--- src/rtl/apb_pkg.sv ---
// rtl/apb_pkg.sv - shared APB state encoding and default bus widths
package apb_pkg;

  localparam int APB_ADDR_W = 5;
  localparam int APB_DATA_W = 32;

  typedef enum logic [1:0] {
    IDLE   = 2'd0,
    SETUP  = 2'd1,
    ACCESS = 2'd2
  } apb_state_t;

endpackage

--- src/rtl/apb_wait_timer.sv ---
// rtl/apb_wait_timer.sv - saturating wait-state counter with expiry flag
module apb_wait_timer #(
  parameter int TIMEOUT = 16
) (
  input  logic clk,
  input  logic rst,
  input  logic clear,
  input  logic enable,
  output logic expired
);

  localparam int CW = ($clog2(TIMEOUT + 1) < 1) ? 1 : $clog2(TIMEOUT + 1);
  localparam logic [CW-1:0] LAST = (TIMEOUT == 0) ? '0 : CW'(TIMEOUT - 1);
  localparam logic [CW-1:0] MAX  = '1;

  logic [CW-1:0] cnt_q, cnt_d;

  always_comb begin
    cnt_d = cnt_q;
    if (clear) begin
      cnt_d = '0;
    end else if (enable && (cnt_q != MAX)) begin
      cnt_d = cnt_q + CW'(1);
    end
  end

  always_ff @(posedge clk or posedge rst) begin
    if (rst) begin
      cnt_q <= '0;
    end else begin
      cnt_q <= cnt_d;
    end
  end

  // A zero TIMEOUT means the transfer waits on PREADY forever
  assign expired = (TIMEOUT != 0) && (cnt_q == LAST);

endmodule

--- src/rtl/apb_master.sv ---
// rtl/apb_master.sv - valid/ready request to APB SETUP/ACCESS requester
module apb_master
  import apb_pkg::*;
#(
  parameter int ADDR_W  = APB_ADDR_W,
  parameter int DATA_W  = APB_DATA_W,
  parameter int TIMEOUT = 16
) (
  input  logic              PCLK,
  input  logic              PRESETn,
  input  logic              req_valid,
  output logic              req_ready,
  input  logic              req_write,
  input  logic [ADDR_W-1:0] req_addr,
  input  logic [DATA_W-1:0] req_wdata,
  output logic              rsp_valid,
  output logic [DATA_W-1:0] rsp_rdata,
  output logic              rsp_err,
  output logic              Psel,
  output logic              PENABLE,
  output logic              PWRITE,
  output logic [ADDR_W-1:0] PADDR,
  output logic [DATA_W-1:0] PWDATA,
  input  logic              PREADY,
  input  logic [DATA_W-1:0] PRDATA
);

  apb_state_t        state_q, state_d;
  logic [ADDR_W-1:0] paddr_q, paddr_d;
  logic [DATA_W-1:0] pwdata_q, pwdata_d;
  logic              pwrite_q, pwrite_d;
  logic              rsp_valid_q, rsp_valid_d;
  logic [DATA_W-1:0] rsp_rdata_q, rsp_rdata_d;
  logic              rsp_err_q, rsp_err_d;
  logic              timer_clear, timer_en, timer_expired;

  apb_wait_timer #(
    .TIMEOUT(TIMEOUT)
  ) u_wait_timer (
    .clk    (PCLK),
    .rst    (PRESETn),
    .clear  (timer_clear),
    .enable (timer_en),
    .expired(timer_expired)
  );

  always_comb begin
    state_d     = state_q;
    paddr_d     = paddr_q;
    pwdata_d    = pwdata_q;
    pwrite_d    = pwrite_q;
    rsp_valid_d = 1'b0;
    rsp_rdata_d = rsp_rdata_q;
    rsp_err_d   = rsp_err_q;
    timer_clear = 1'b0;
    timer_en    = 1'b0;
    case (state_q)
      IDLE: begin
        if (req_valid) begin
          paddr_d  = req_addr;
          pwdata_d = req_wdata;
          pwrite_d = req_write;
          state_d  = SETUP;
        end
      end
      SETUP: begin
        timer_clear = 1'b1;
        state_d     = ACCESS;
      end
      ACCESS: begin
        if (PREADY) begin
          rsp_valid_d = 1'b1;
          rsp_rdata_d = pwrite_q ? '0 : PRDATA;
          rsp_err_d   = 1'b0;
          state_d     = IDLE;
        end else if (timer_expired) begin
          rsp_valid_d = 1'b1;
          rsp_rdata_d = '0;
          rsp_err_d   = 1'b1;
          state_d     = IDLE;
        end else begin
          timer_en = 1'b1;
        end
      end
      default: state_d = IDLE;
    endcase
  end

  always_ff @(posedge PCLK or posedge PRESETn) begin
    if (PRESETn) begin
      state_q     <= IDLE;
      paddr_q     <= '0;
      pwdata_q    <= '0;
      pwrite_q    <= 1'b0;
      rsp_valid_q <= 1'b0;
      rsp_rdata_q <= '0;
      rsp_err_q   <= 1'b0;
    end else begin
      state_q     <= state_d;
      paddr_q     <= paddr_d;
      pwdata_q    <= pwdata_d;
      pwrite_q    <= pwrite_d;
      rsp_valid_q <= rsp_valid_d;
      rsp_rdata_q <= rsp_rdata_d;
      rsp_err_q   <= rsp_err_d;
    end
  end

  // Select/enable decode straight from state so reset drops them immediately
  assign req_ready = (state_q == IDLE);
  assign Psel      = (state_q == SETUP) || (state_q == ACCESS);
  assign PENABLE   = (state_q == ACCESS);
  assign PWRITE    = pwrite_q;
  assign PADDR     = paddr_q;
  assign PWDATA    = pwdata_q;
  assign rsp_valid = rsp_valid_q;
  assign rsp_rdata = rsp_rdata_q;
  assign rsp_err   = rsp_err_q;

endmodule

--- config.mk ---
export PLATFORM = asap7
export DESIGN_NAME = apb_master
export DESIGN_NICKNAME = d
export VERILOG_FILES = /design/src/rtl/apb_pkg.sv /design/src/rtl/apb_wait_timer.sv /design/src/rtl/apb_master.sv
export SDC_FILE = /design/constraint.sdc
export NUM_CORES = 1
export LEC_CHECK = 0
export BUFFER_PORTS_ARGS = -buffer_cell BUFx2_ASAP7_75t_R
export CAP_MARGIN = 10
export CORE_AREA = 3 3 13.4 13.6
export CORNER = TC
export CTS_BUF_LIST = BUFx8_ASAP7_75t_R
export DETAILED_ROUTE_END_ITERATION = 16
export DIE_AREA = 0 0 16.4 16.6
export GPL_ROUTABILITY_DRIVEN = 0
export PLACE_DENSITY = 0.87
export SYNTH_ARGS = -nofsm -noshare
export SYNTH_HDL_FRONTEND = slang
export SYNTH_SLANG_ARGS = --single-unit
--- constraint.sdc ---
# times in ps, capacitances in fF
create_clock -name PCLK -period 254 [get_ports PCLK]
set_clock_uncertainty 10 [all_clocks]
set_input_delay 38.1 -clock PCLK [delete_from_list [all_inputs] [get_ports PCLK]]
set_output_delay 38.1 -clock PCLK [all_outputs]
set_load 2 [all_outputs]
Word-level counts from Yosys, hierarchy flattened
Index checks and enable logic that the tools add are counted.

Bits in latches: 0. Output and inout port bits: 75. Logic and storage cells: 41. Memory bits (read-only): 0. Bits in registers: 79. RAM bits: 0. Memories kept: 0.

Divide/modulo/power cells: 0. Reduce and logical (&&, ||, !) cells: 8. Equality and inequality tests: 6. Shifts and indexed selects: 0. Multipliers: 0. $add $sub $neg: 1. Bitwise gates (word level): 0. Order comparisons: 0. Mux-type cells: 18.

Operators by type and width (count): $mux W32 (3); $mux W5 (2); $mux W1 (9); $mux W2 (3); $pmux W2 S3 (1); $reduce_and A2 Y1 (3); $add A5 B1 Y5 const B (1); $eq A5 B4 Y1 const B (1); $ne A5 B5 Y1 const B (1); $reduce_bool A2 Y1 (2); $ne A3 B1 Y1 const B (1); $eq A2 B1 Y1 const B (1); $eq A2 B2 Y1 const B (1); $logic_not A2 Y1 (1); $ne A2 B2 Y1 const B (1); $logic_and A1 B1 Y1 (1); $logic_or A1 B1 Y1 (1).

Depth between registers and ports, before layout
Depth after elaboration: 7. Depth in mapped cells: 6.

Cells and area by module
A second synthesis with hierarchy kept.

Cell total of the unflattened synthesis: 356. Area, all modules: 53.713 µm².

Modules (own cells, without submodules): apb_master (area an instance 49.587 µm², cells each 328, instances 1); apb_wait_timer (area an instance 4.126 µm², cells each 28, instances 1).

Least setup slack after synthesis
OpenSTA, ideal clock, no wires.

Kind: reg-to-reg. Start: reg u_wait_timer.cnt_q[2]. End: reg rsp_rdata_q[3] (netlist: rsp_rdata[3]). Stages on the path, launching flop included: 5. Path buffers: 1. Setup slack: -1.3 ps. Data required time: 235.4 ps. Clock period less this slack: 255.3 ps. Arrival: 236.7 ps. Setup time: 8.6 ps. Cells stage by stage: DFFASRHQNx1 -> OR4x1 -> OR4x2 -> BUFx6f -> AO32x2.

Cells in the longest elaborated chain, start to end: 3.

Ends and longest elaborated chain: start: declaration (line apb_wait_timer.sv:16) `logic [CW-1:0] cnt_q, cnt_d;`; start signal: assignment (line apb_wait_timer.sv:31) `cnt_q <= cnt_d;`; $eq A5 B4 Y1 (line apb_wait_timer.sv:36) `assign expired = (TIMEOUT != 0) && (cnt_q == LAST);`; $reduce_bool A2 Y1 (no source line); $reduce_and A2 Y1 (no source line); end signal: assignment (line apb_master.sv:104) `rsp_rdata_q <= rsp_rdata_d;`; end: declaration (line apb_master.sv:33) `logic [DATA_W-1:0] rsp_rdata_q, rsp_rdata_d;`.

Every way passes these cells. A chain may end at the register's enable or synchronous reset.

Worst setup path in the final report
Start: reg state_q[1]. End: out Psel.

Cells in the longest elaborated chain, start to end: 2.

Ends and longest elaborated chain: start: declaration (line apb_master.sv:28) `apb_state_t state_q, state_d;`; start signal: assignment (line apb_master.sv:99) `state_q <= state_d;`; $eq A2 B1 Y1 or $eq A2 B2 Y1 (tied branches) (line apb_master.sv:111) `assign Psel = (state_q == SETUP) || (state_q == ACCESS);`; $logic_or A1 B1 Y1 * (line apb_master.sv:111); end: declaration (line apb_master.sv:19) `output logic Psel,`.

Mark *: on every way between the ends. The rest lies on a longest branch, timed or not.

==> results.sh <==
export IMPL_yosys_warnings=1
export IMPL_cts_tree="done"
export IMPL_clk_latency_ps=53
export IMPL_syn_inst=316
export IMPL_core_rowCount=38
export IMPL_mostFrequentLayoutCells="179 x BUFx2, 79 x DFFASRHQNx1, 79 x TIEHIx1"
export IMPL_cp_end_kind="output port"
export IMPL_cp_data_required_time_ps=206
export IMPL_ioPinCount=149
export IMPL_drt_pass1_iter_count=4
export IMPL_crit_fanout=3
export IMPL_p_leak_nw=51.9
export IMPL_cp_data_arrival_time_ps=214
export IMPL_cpMaxStageDelayCell="DFFASRHQNx1"
export IMPL_ant_nets=0
export IMPL_post_route_drc_count=0
export IMPL_max_stage_delay_ps=71
export IMPL_hold_viol_final=2
export IMPL_grt_pass1_wl_mm=2.21
export IMPL_worstSetupPathType="flop to output port"
export IMPL_die_h_microns=16.6
export IMPL_areaGrowthSynthToFinish_pct=44.9
export IMPL_multiInputGateArea_sq_um=14.5
export IMPL_failed_checks="negative hold slack, negative setup slack"
export IMPL_seq_area_frac_synth=0.605
export IMPL_period_needed_ps=263
export IMPL_ir_worst_vdd_v=0.0111
export IMPL_core_area_sq_um=106
export IMPL_final_nets=661
export IMPL_wl_m3_microns=578
export IMPL_via_per_inst=6.09
export IMPL_clockBufferDepth=2
export IMPL_final_core_util=0.674
export IMPL_cap_viol_max_count=0
export IMPL_drt_iter0_markers=141
export IMPL_initial_core_util=0.465
export IMPL_n_antenna_cell=0
export IMPL_numPortBuffers=148
export IMPL_wl_m2_microns=445
export IMPL_status="finished, violations left"
export IMPL_p_per_area_mw_per_mm2=24500
export IMPL_dieWidth_microns=16.4
export IMPL_grt_setup_unrepaired="yes"
export IMPL_n_fill_cell=496
export IMPL_cts_made_buffers=9
export IMPL_drt_wirelength_per_cell_microns=2.20
export IMPL_overflow=0
export IMPL_crit_chain="BUFx3 -> AND2x4 -> OR2x2 -> BUFx6f"
export IMPL_setup_tns_ps=-9.09
export IMPL_die_area_sq_um=272
export IMPL_relSlewSlack=0.317
export IMPL_drive_gt1_frac=0.525
export IMPL_regArea_sq_um=29.9
export IMPL_worst_slew_pin_slew_ps=219
export IMPL_synth_area_sq_um=49.5
export IMPL_grt_use_total=0.0642
export IMPL_synth_ff_type="DFFASRHQNx1"
export IMPL_fmax_mhz=3810
export IMPL_grt_pass1_vias=3863
export IMPL_hold_slack_ps=-3.30
export IMPL_synth_seq_cells=79
export IMPL_numClockSinks=79
export IMPL_wl_m4_microns=362
export IMPL_final_common_cell="BUFx2"
export IMPL_hpwlAfterDp_mm=1.14
export IMPL_min_path_type="input pin to asynchronous set/reset pin"
export IMPL_htreeDepth=3
export IMPL_grt_max_degree=80
export IMPL_power_mw=1.76
export IMPL_setup_slack_ps=-8.50
export IMPL_routed_wl_mm=1.47
export IMPL_syn_avg_cell_area_sq_um=0.157
export IMPL_period_share=1.03
export IMPL_async_reset_ff_frac=1.00
export IMPL_setup_viol=2
export IMPL_vias=4070
export IMPL_post_synth_num_cell_types=26
export IMPL_drv_slew=0
export IMPL_cp_start_kind="flop"
export IMPL_root_buffer="BUFx8"
export IMPL_clkTransAtPathRegs_ps=16
-- path summary, 6_finish.rpt --
check                            from      endpoint  slack, ps  cells past startpoint
max                        state_q[1]          Psel         -9                      4
min                           PRESETn    PWDATA[12]         -3                      3
max reg2reg                state_q[1]  rsp_rdata[3]          3                      5
min reg2reg                   rsp_err       rsp_err         51                      1
max in group asynchronous     PRESETn    PWDATA[11]        162                      3
min in group PCLK           PRDATA[7]  rsp_rdata[7]         11                      3
-- report_power, final --
group | internal [mW] | switching (mW)
sequential | 0.583 | 0.0536
combinational | 0.419 | 0.425
clock | 0.142 | 0.133
total | 1.14 | 0.611
-- registers in the layout (all words and copies together), names as in the netlist --
register	cells
PWDATA	32
rsp_rdata	32
PADDR	5
u_wait_timer.cnt_q	5
state_q	2
PWRITE	1
rsp_err	1
rsp_valid	1
-- cell usage after synthesis (2+ instances only) --
cell	count	area, sq um
AND2x2	3	0.262
AND3x1	2	0.175
AND4x1	2	0.204
AO32x1	27	3.15
AO32x2	5	0.656
AOI211x1	2	0.350
AOI221x1	2	0.408
BUFx2	17	1.24
BUFx6f	3	0.437
DFFASRHQNx1	79	29.9
INVx1	79	3.46
INVx2	2	0.117
OA21x2	38	3.88
OR2x2	40	3.50
OR3x1	2	0.175
OR4x1	3	0.306
-- repair_timing --
action	4_1_cts	5_1_grt
pin swaps	1	1
endpoints found under the hold margin	33	0
setup endpoints to repair	2	35
hold buffers	33	0
setup buffers	5	1
gates cloned	0	0
gates resized for setup	5	9
-- stage by stage --
| stage | instance area [sq um] | worst slack, ps | cells |
|---|---|---|---|
| floorplan | 52.9 | 0.629 | 394 |
| global placement | 65.8 | 11.6 | 613 |
| detailed placement | 65.8 | 8.95 | 613 |
| CTS | 71.1 | -11.8 | 667 |
| global route | 71.7 | -14.7 | 668 |
| finish | 71.7 | -8.50 | 668 |
-- cell families (layout without fill, tap and decap cells) --
group,after synthesis,after routing,synth area share
and+or+nand+nor,56,56,0.103
other,1,79,0.000884
AOI/OAI and AO/OA,79,79,0.184
buffers and inverters,101,299,0.106
DFF,79,79,0.605
-- critical path: cells and delay by family, from the launching register on --
family	cells	cell delay, ps
DFF	1	71
buffers and inverters	2	47
and+or+nand+nor	2	43
-- area by class of cell --
| class | instances | share of cell area |
|---|---|---|
| inverter | 81 | 0.0502 |
| timing repair buffer | 202 | 0.220 |
| sequential | 79 | 0.418 |
| clock inverter | 6 | 0.00610 |
| tie | 79 | 0.0482 |
| tap | 76 | 0.0309 |
| multi-input combinational | 135 | 0.203 |
| clock buffer | 10 | 0.0244 |
-- per-layer routing --
metal  GRT usage  part of all wire
M4        0.0605              0.25
M7             0                 0
M6             0                 0
M2         0.129              0.30
M5        0.0272             0.057
M3         0.104              0.39
(Power assumes the default switching activity.)
